===== src/rtl/noc_port_fifo.sv =====
`default_nettype none
// ============================================================================
//  Module   : noc_port_fifo
//  Purpose  : Router input-port flit FIFO. First-word-fall-through, with
//             almost-full backpressure and a saturating refused-flit counter.
//  Ports    : clk, rst (async, active-low), flush (sync clear)
//             in_valid / in_data / in_ready     - upstream push handshake
//             out_valid / out_data / out_ready  - downstream pop handshake
//             count       - occupancy 0..DEPTH
//             almost_full - count >= AF_LEVEL
//             drop_cnt    - saturating count of in_valid cycles refused while full
//  Revision : 1.0  initial release
// ============================================================================
module noc_port_fifo #(
    parameter int DATA_W   = 8,
    parameter int DEPTH    = 8,
    parameter int AF_LEVEL = DEPTH - 2
) (
    input  logic                       clk,
    input  logic                       rst,
    input  logic                       flush,
    input  logic                       in_valid,
    input  logic [DATA_W-1:0]          in_data,
    output logic                       in_ready,
    output logic                       out_valid,
    output logic [DATA_W-1:0]          out_data,
    input  logic                       out_ready,
    output logic [$clog2(DEPTH):0]     count,
    output logic                       almost_full,
    output logic [7:0]                 drop_cnt
);

    localparam int PTR_W = $clog2(DEPTH);
    localparam int CNT_W = PTR_W + 1;

    logic [DATA_W-1:0] mem_q [DEPTH];

    logic [PTR_W-1:0]  rd_ptr_q,   rd_ptr_d;
    logic [PTR_W-1:0]  wr_ptr_q,   wr_ptr_d;
    logic [CNT_W-1:0]  count_q,    count_d;
    logic [7:0]        drop_cnt_q, drop_cnt_d;

    logic              push;
    logic              pop;
    logic              refuse;

    // Handshake status depends on stored state only; a pop in the same
    // cycle never opens room for a push when full.
    assign in_ready    = (count_q < CNT_W'(DEPTH));
    assign out_valid   = (count_q != '0);
    assign out_data    = mem_q[rd_ptr_q];
    assign count       = count_q;
    assign almost_full = (count_q >= CNT_W'(AF_LEVEL));
    assign drop_cnt    = drop_cnt_q;

    assign push   = in_valid  && in_ready  && !flush;
    assign pop    = out_valid && out_ready && !flush;
    assign refuse = in_valid  && !in_ready && !flush;

    always_comb begin
        rd_ptr_d   = rd_ptr_q;
        wr_ptr_d   = wr_ptr_q;
        count_d    = count_q;
        drop_cnt_d = drop_cnt_q;

        if (flush) begin
            rd_ptr_d = '0;
            wr_ptr_d = '0;
            count_d  = '0;
        end else begin
            // Pointers wrap by natural overflow (DEPTH is a power of two).
            if (push) begin
                wr_ptr_d = wr_ptr_q + PTR_W'(1);
            end
            if (pop) begin
                rd_ptr_d = rd_ptr_q + PTR_W'(1);
            end
            case ({push, pop})
                2'b10:   count_d = count_q + CNT_W'(1);
                2'b01:   count_d = count_q - CNT_W'(1);
                default: count_d = count_q;
            endcase
            if (refuse && (drop_cnt_q != 8'hFF)) begin
                drop_cnt_d = drop_cnt_q + 8'd1;
            end
        end
    end

    always_ff @(posedge clk or negedge rst) begin
        if (!rst) begin
            rd_ptr_q   <= '0;
            wr_ptr_q   <= '0;
            count_q    <= '0;
            drop_cnt_q <= '0;
        end else begin
            rd_ptr_q   <= rd_ptr_d;
            wr_ptr_q   <= wr_ptr_d;
            count_q    <= count_d;
            drop_cnt_q <= drop_cnt_d;
        end
    end

    // Storage is intentionally left out of reset.
    always_ff @(posedge clk) begin
        if (push) begin
            mem_q[wr_ptr_q] <= in_data;
        end
    end

endmodule
`default_nettype wire


===== config.mk =====
export PLATFORM = ihp-sg13g2
export DESIGN_NAME = noc_port_fifo
export DESIGN_NICKNAME = d
export VERILOG_FILES = /design/src/rtl/noc_port_fifo.sv
export SDC_FILE = /design/constraint.sdc
export NUM_CORES = 1
export LEC_CHECK = 0
export BUFFER_PORTS_ARGS = -buffer_cell sg13g2_buf_4
export CAP_MARGIN = 20
export CORE_UTILIZATION = 43
export CTS_CLUSTER_SIZE = 8
export DETAILED_ROUTE_END_ITERATION = 7
export PLACE_DENSITY_LB_ADDON = 0.12
export SETUP_SLACK_MARGIN = 0.5
export SLEW_MARGIN = 15
export SYNTH_ARGS = -nofsm -noshare
export SYNTH_HDL_FRONTEND = slang
export SYNTH_SLANG_ARGS = --single-unit
export TNS_END_PERCENT = 50

===== constraint.sdc =====
create_clock -name clk -period 1.8 [get_ports clk]
set_clock_uncertainty 0.15 [all_clocks]
set_input_delay 0.09 -clock clk [delete_from_list [all_inputs] [get_ports clk]]
set_output_delay 0.09 -clock clk [all_outputs]
set_load 0.1 [all_outputs]

* After elaboration in Yosys (flattened, before gate mapping)
Memory sizes are Yosys's and may differ from the RTL's.
Cells that the tools add are included.
** Storage, ports and cells
- Memories kept :: 1
- Bits of input ports :: 13
- Register bits :: 18
- Logic and storage cells :: 38
- Bits in writable memories :: 64
** Operators by class
- Equal/unequal tests :: 3
- Bitwise gates (word level) :: 1
- $lt $le $gt $ge :: 2
- Reductions and logical operators :: 14
- Mux-type cells :: 8
- Add/sub/neg operators :: 5
** Memories
- mem_q :: words 8, bits a word 8, rd ports 1, clocked after Yosys merged registers in 0, write ports 1, RTL line 36 : logic [DATA_W-1:0] mem_q [DEPTH];
** Operator list (count)
- $mux W3 :: 4
- $add A8 B1 Y8 const B :: 1
- $ne A8 B8 Y1 const B :: 1
- $pmux W4 S2 :: 1
- $logic_and A1 B1 Y1 :: 7
- $add A3 B1 Y3 const B :: 2
- $add A4 B1 Y4 const B :: 1
- $ge A4 B3 Y1 const B :: 1
- $lt A4 B4 Y1 const B :: 1
- $mux W4 :: 1
- $reduce_bool A2 Y1 :: 2
- $reduce_bool A4 Y1 :: 1
- $sub A4 B1 Y4 const B :: 1
- $reduce_bool A3 Y1 :: 1
- $eq A2 B1 Y1 const B :: 1
- $eq A2 B2 Y1 const B :: 1
- $logic_not A1 Y1 :: 2
- $mux W1 :: 2
- $reduce_and A2 Y1 :: 1
- $not A1 Y1 :: 1

* Depth between registers and ports, before layout
Gate-level depths: netlist (run 1).
- Depth after elaboration :: 6
- Gate-level depth with buffers :: 6
- Gate-level depth less buffers :: 4

* Worst setup path before layout (run 1)
OpenSTA, ideal clock, no wires.
- Path type :: reg2reg
- Start :: register count_q[3] (netlist: count[3])
- End :: register rd_ptr_q[2]
- Cell stages (with the launch flop) :: 7
- Arrival time :: 1.495 ns
- Period minus slack after synthesis :: 1.767 ns
- Path slack :: 0.033 ns
- Buffers on the path :: 2
- Path through :: dfrbpq_1 -> buf_16 -> or4_1 -> buf_1 -> nand4_1 -> xor2_1 -> nor2_1
** Between the ends
- Cells in the longest elaborated chain, start to end :: 4
** Ends and longest elaborated chain
- start: declaration :: RTL line 40 : logic [CNT_W-1:0] count_q, count_d;
- start signal: assignment :: RTL line 98 : count_q <= count_d;
- $reduce_bool A4 Y1 :: RTL line 50 : assign out_valid = (count_q != '0);
- named net out_valid :: RTL line 25 : output logic out_valid,
- $logic_and A1 B1 Y1 (2 in a row) :: RTL line 57 : assign pop = out_valid && out_ready && !flush;
- $reduce_bool A2 Y1 (no source line)
- end signal: assignment :: RTL line 96 : rd_ptr_q <= rd_ptr_d;
- end: declaration :: RTL line 38 : logic [PTR_W-1:0] rd_ptr_q, rd_ptr_d;
The timed path passes the listed nets, and every way through them passes these cells.
A chain may end at the register's enable or synchronous reset.

* Worst setup path after layout (run 1)
- Start :: register rd_ptr_q[2]
- End :: output out_data[0]
** Between the ends
- Cells in the longest elaborated chain, start to end :: 1
** Ends and longest elaborated chain
- $mem_v2 Z8 W8
- end: declaration :: RTL line 26 : output logic [DATA_W-1:0] out_data,
Every way passes these cells.

==> flow_metrics.tcl, run 1 <==
set metrics [dict create \
    status "finished, violations left" \
    violations "fanout limit" \
    n_fill_cell 819 \
    vias 2458 \
    core-area_um2 15900 \
    cts_buffers 17 \
    worst_pin_slew_ns 0.273 \
    maxCapViolCount 0 \
    final_cell_mix "77 x mux2_1, 70 x dfrbpq_1, 64 x tiehi" \
    ctsHtreeMaxLevel 4 \
    place_inst 386 \
    p_leak_nw 491 \
    root_buffer "buf_4" \
    portBuffers 35 \
    fin_crit_ns 1.42 \
    drt_iter0_drc 110 \
    power.density_nw_per_um2 584 \
    endpoint_kind "primary output" \
    layoutNonFillerInstCount 448 \
    regArea_um2 4040 \
    dieHeight_um 163 \
    syn_to_final_growth_pct 27.9 \
    cts_tree "built" \
    clk_path_buf_depth 2 \
    setup_ws_ns 0.378 \
    hp-class "input pin to register" \
    wire_per_inst_um 26.1 \
    critPathArrivalTime_ns 1.18 \
    nNetsFinal 448 \
    avgSynthCellArea_um2 25.2 \
    final_common_cell "mux2_1" \
    dp_hpwl_um 8130 \
    syn_area_um2 7040 \
    viasPerCell 5.49 \
    ys_ff_latch 82 \
    crit_required_ns 1.56 \
    track_usage 0.0627 \
    grt_pass1_wl_um 18100 \
    p_int_w 0.00407 \
    multi_input_comb_area_um2 2830 \
    grt_pass1_vias 2658 \
    clock_latency_ns 0.33 \
    grtUsagemetal3 0.106 \
    synth.distinct_cells 29 \
    setup_viol 0 \
    tns_ns 0 \
    dpl_worst_slack_ns 0.440 \
    cts_sinks 82 \
    grt_max_degree 17 \
    synth-warning-count 1 \
    final_hold_viol_count 0 \
    rows 33 \
    die-area_um2 26500 \
    relSlewSlack 0.891 \
    worst_setup_path_start_kind "register" \
    yosysSeqAreaShare 0.571 \
    pwr-share-clk 0.226 \
    n_antenna_cell 0 \
    metal2_usage 0.150 \
    grt_overflow 0 \
    critical_path_class "register to primary output" \
    fin_crit_sh 0.790 \
    ios 36 \
    first_pass_iters 4 \
    drv_fanout 1 \
    postRouteAntennaNets 0 \
    slew_viol_final 0 \
    drcViolationCount 0 \
    p_seq_frac 0.561 \
    drive_gt1_frac 0.194 \
    use_metal4 0 \
    path_clk_slew_ns 0.04 \
    start_util 0.444 \
    share_comb_of_total_power 0.212 \
    synth_cells 279 \
    critPathMaxFanout 3 \
    antenna_found_initial 0 \
    die_w_um 163 \
    swShare 0.226 \
    timing.fmax_ghz 0.703 \
    drt-total-wl_um 11700 \
    p_sw_w 0.00119 \
    ir_drop_v 0.00612 \
    gp_congestion 0.457 \
    taps 0 \
    gr-max-usage-layer "Metal2" \
    rsz0062_at_grt "true" \
]
worst max-delay path, stage by stage, from the launching register on:
cell	delay, ns
dfrbpq_2	0.22
buf_2	0.13
mux4_1	0.24
mux2_1	0.14
buf_8	0.12
repair_timing:
action | in CTS | in global routing
gates resized for setup | 16 | 6
setup buffers | 7 | 11
pin swaps | 1 | 6
hold buffers | 12 | 0
endpoints found under the hold margin | 81 | 0
setup endpoints to repair | 41 | 79
kinds of logic after synthesis:
group,share of synthesized area
compound gates,0.0183
xor+xnor,0.0186
mux,0.285
buf+inv,0.0260
flops,0.571
simple gates,0.0802
other cells,0.00103
final cells by class:
class / count / area share
Inverter: 9 / 0.00544
Timing Repair Buffer: 86 / 0.127
Clock buffer: 18 / 0.0443
Clock inverter: 14 / 0.00846
Multi-Input combinational cell: 175 / 0.314
Tie cell: 64 / 0.0516
Sequential cell: 82 / 0.449
power groups by stage:
| stage | Combinational (W) | Clock, W | Sequential (W) |
|---|---|---|---|
| after floorplan | 0.000784 | 0 | 0.00298 |
| after global placement | 0.00102 | 0 | 0.00299 |
| after detailed placement | 0.00103 | 0 | 0.00298 |
| after CTS | 0.00112 | 0.00122 | 0.00296 |
| after global routing | 0.00119 | 0.00130 | 0.00298 |
| final | 0.00112 | 0.00119 | 0.00295 |
state kept, by name (all words and copies together), names as in the netlist:
name,flops
wr_ptr_q,3
count,4
rd_ptr_q,3
drop_cnt,8
mem_q,64
cells in the mapped netlist:
library cell / instances / area, um2
nor2_2: 2 / 21.8
nand2_1: 11 / 79.8
and3_1: 1 / 12.7
buf_16: 1 / 45.4
buf_1: 6 / 43.5
and2_1: 1 / 9.07
mux4_1: 16 / 610
nor3_1: 4 / 36.3
inv_1: 9 / 49.0
a21oi_1: 6 / 54.4
tiehi: 1 / 7.26
o21ai_1: 3 / 27.2
a21o_1: 2 / 25.4
nand3_1: 6 / 54.4
dfrbpq_1: 82 / 4020
nand2b_1: 3 / 27.2
nand2_2: 1 / 10.9
mux2_1: 77 / 1400
nand4_1: 2 / 21.8
a22oi_1: 2 / 21.7
xnor2_1: 6 / 87.1
buf_2: 5 / 45.4
nor2b_1: 8 / 72.6
xor2_1: 3 / 43.5
nor4_2: 2 / 43.5
or4_1: 1 / 14.5
nor2_1: 14 / 102
nand3b_1: 2 / 25.4
nor3_2: 2 / 32.7
layer usage:
metal / up-vias / routed length (um)
Metal5: - / 0
Metal4: 0 / 47
Metal2: 1098 / 6410
Metal3: 12 / 5230
Metal1: 1348 / -
per-stage QoR:
stage,hold WS [ns],total power [W],utilization,area [um2]
floorplan,0.0370,0.00376,-,7540
global route,0.0249,0.00546,0.568,9000
detailed placement,0.120,0.00401,0.508,8060
global placement,0.116,0.00401,0.508,8060
CTS,0.0124,0.00530,0.559,8870
finish,0.0469,0.00526,0.568,9000
path summary, 6_finish.rpt:
path                                              start                 endpoint  slack, ns  cells after the start
worst max register to register     count[3]$_DFFE_PN0P_    mem_q[1][0]$_DFFE_PP_       0.53                      6
worst max-delay path            rd_ptr_q[2]$_DFFE_PN0P_              out_data[0]       0.38                      4
min in group asynchronous                           rst     count[1]$_DFFE_PN0P_       0.18                      2
max in group asynchronous                           rst  drop_cnt[3]$_DFFE_PN0P_       1.03                      3
worst min-delay path                              flush     count[3]$_DFFE_PN0P_       0.05                      3
worst min register to register    mem_q[1][6]$_DFFE_PP_    mem_q[1][6]$_DFFE_PP_       0.17                      1
Note: power is estimated with default switching activity, not from simulation.
==> run 2, diff against run 1 <==
==> constraint.sdc (replaced) <==
create_clock -name clk -period 1.4 [get_ports clk]
set_clock_uncertainty 0.15 [all_clocks]
set_input_delay 0.07 -clock clk [delete_from_list [all_inputs] [get_ports clk]]
set_output_delay 0.07 -clock clk [all_outputs]
set_load 0.1 [all_outputs]
==> run 2 against run 1 <==
The run ends with fanout limit, setup timing unresolved. Global-route usage up 0.22 points. Routed wire length is 5.8% higher. Highest routed layer unchanged. Design area grew 10%. Critical path type unchanged. Cell count grew 2.7%.
==> flow_metrics.tcl, run 2 (synthesis results as in run 1) <==
set metrics [dict create \
    share_comb_of_total_power 0.239 \
    path_clk_slew_ns 0.03 \
    ff2ff_path_depth 6 \
    ios 36 \
    slew_viol_final 0 \
    clock_latency_ns 0.33 \
    gp_congestion 0.463 \
    syn_to_final_growth_pct 41.0 \
    endpoint_kind "primary output" \
    status "finished, violations left" \
    r2r_end "mem_q[2][5]$_DFFE_PP_" \
    drv_fanout 1 \
    p_int_w 0.00541 \
    grt_pass1_vias 2722 \
    power.density_nw_per_um2 704 \
    final_hold_viol_count 0 \
    power_w 0.00699 \
    track_usage 0.0649 \
    die-area_um2 26500 \
    die_w_um 163 \
    worstHoldStart "in_valid" \
    grt_max_degree 17 \
    drt-total-wl_um 12400 \
    fin_crit_sh 1.01 \
    critPathMaxFanout 6 \
    fin_area_um2 9930 \
    postRouteAntennaNets 0 \
    antenna_found_initial 0 \
    worst_setup_path_start_kind "register" \
    first_pass_iters 4 \
    worstHoldEndpoint "mem_q[6][1]$_DFFE_PP_" \
    layoutNonFillerInstCount 460 \
    dr.max_layer_used "Metal4" \
    nNetsFinal 461 \
    violations "fanout limit, setup timing" \
    dr_wl_metal4_um 106 \
    r2r-start "count[3]$_DFFE_PN0P_" \
    rsz0062_at_grt "true" \
    p_sw_w 0.00157 \
    viasPerCell 5.58 \
    crit_required_ns 1.18 \
    grt_pass1_wl_um 19000 \
    dpl_cell_area_um2 8080 \
    ctsHtreeMaxLevel 4 \
    wl_metal2_um 6770 \
    cts_tree "built" \
    taps 0 \
    dpl_worst_slack_ns 0.120 \
    metal3_length_um 5490 \
    setup_ws_ns -0.0194 \
    drive_gt1_frac 0.263 \
    p_seq_frac 0.544 \
    ir_drop_v 0.00723 \
    swShare 0.225 \
    pwr-share-clk 0.217 \
    rows 33 \
    drcViolationCount 0 \
    critical_path_class "register to primary output" \
    p_leak_nw 466 \
    critPathArrivalTime_ns 1.20 \
    clk_path_buf_depth 2 \
    n_antenna_cell 0 \
    whs_path_depth 6 \
    dp_hpwl_um 7890 \
    final_cell_mix "76 x mux2_1, 68 x dfrbpq_1, 64 x tiehi" \
    cts_buffers 17 \
    setup_viol 1 \
    largest_register_ffs 64 \
    maxCapViolCount 0 \
    grt_overflow 0 \
    portBuffers 35 \
    dieHeight_um 163 \
    vias 2568 \
    cts_sinks 82 \
    start_util 0.444 \
    worst_pin_slew_ns 0.235 \
    root_buffer "buf_4" \
    core-area_um2 15900 \
    regMostFlops "mem_q" \
    place_inst 384 \
    hp-class "input pin to register" \
    fin_crit_ns 1.42 \
    final_common_cell "mux2_1" \
    r2r_setup_slack_ns 0.17 \
    relSlewSlack 0.906 \
    wire_per_inst_um 26.9 \
    timing.fmax_ghz 0.705 \
    drt_iter0_drc 117 \
]
[run 2: cell types whose count changed in the layout (fill, tap and decap cells not counted), moves of 4 or more]
cell     delta
nor2b_2     +5
nand2_1     -4
buf_2       -4
buf_16     +13
nor2b_1     -5
buf_4      -19
buf_8      +23
nand2_2     +4
[run 2: routing by layer]
layer,up-vias,global-route usage
Metal1,1375,-
Metal4,0,0
Metal5,-,0
Metal2,1177,0.154
Metal3,16,0.110
[run 2: worst max path at each step]
stage	to	depth (start not counted)	startpoint	slack, ns
after global routing	out_data[5]	4	rd_ptr_q[2]$_DFFE_PN0P_	-0.09
final	out_data[5]	4	rd_ptr_q[2]$_DFFE_PN0P_	-0.02
after detailed placement	mem_q[2][4]$_DFFE_PP_	4	count[3]$_DFFE_PN0P_	0.12
after global placement	mem_q[2][1]$_DFFE_PP_	6	in_valid	0.16
after CTS	out_data[5]	4	rd_ptr_q[2]$_DFFE_PN0P_	-0.05
after floorplan	mem_q[5][0]$_DFFE_PP_	5	count[3]$_DFFE_PN0P_	-0.03
[run 2: repair_timing]
item	in CTS	in global routing
setup buffers	16	15
hold endpoints to repair	89	2
pin swaps	24	20
endpoints found under the setup margin	105	104
hold buffers	12	2
resized for setup	82	23
[run 2: final cells by class]
class | instances | area [um2]
sequential | 82 | 4040
clock buffer | 17 | 392
timing repair buffer | 99 | 1980
tie | 64 | 464
clock inverter | 14 | 76.2
multi-input combinational | 175 | 2900
inverter | 9 | 61.7
fill | 738 | 5940
[run 2: stage by stage]
step / setup TNS (ns) / utilization / hold WS (ns)
after floorplan: -0.478 / - / 0.0170
after global placement: 0 / 0.510 / 0.0851
after detailed placement: 0 / 0.510 / 0.0879
after CTS: -0.153 / 0.602 / 0.0378
after global routing: -0.506 / 0.626 / 0.0701
final: -0.0194 / 0.626 / 0.0809
[run 2: worst max-delay path, cell delays in order (launching register included)]
cell and delay, ns:
dfrbpq_2 0.24, buf_8 0.12, mux4_1 0.24, mux2_2 0.16, buf_8 0.11
[run 2: power groups by stage]
| stage | registers [W] | clock network [W] | logic [W] |
|---|---|---|---|
| 2_1_floorplan | 0.00383 | 0 | 0.00101 |
| 3_3_place_gp | 0.00383 | 0 | 0.00133 |
| 3_5_place_dp | 0.00383 | 0 | 0.00134 |
| 4_1_cts | 0.00381 | 0.00155 | 0.00160 |
| 5_1_grt | 0.00384 | 0.00166 | 0.00176 |
| 6_report | 0.00380 | 0.00152 | 0.00167 |
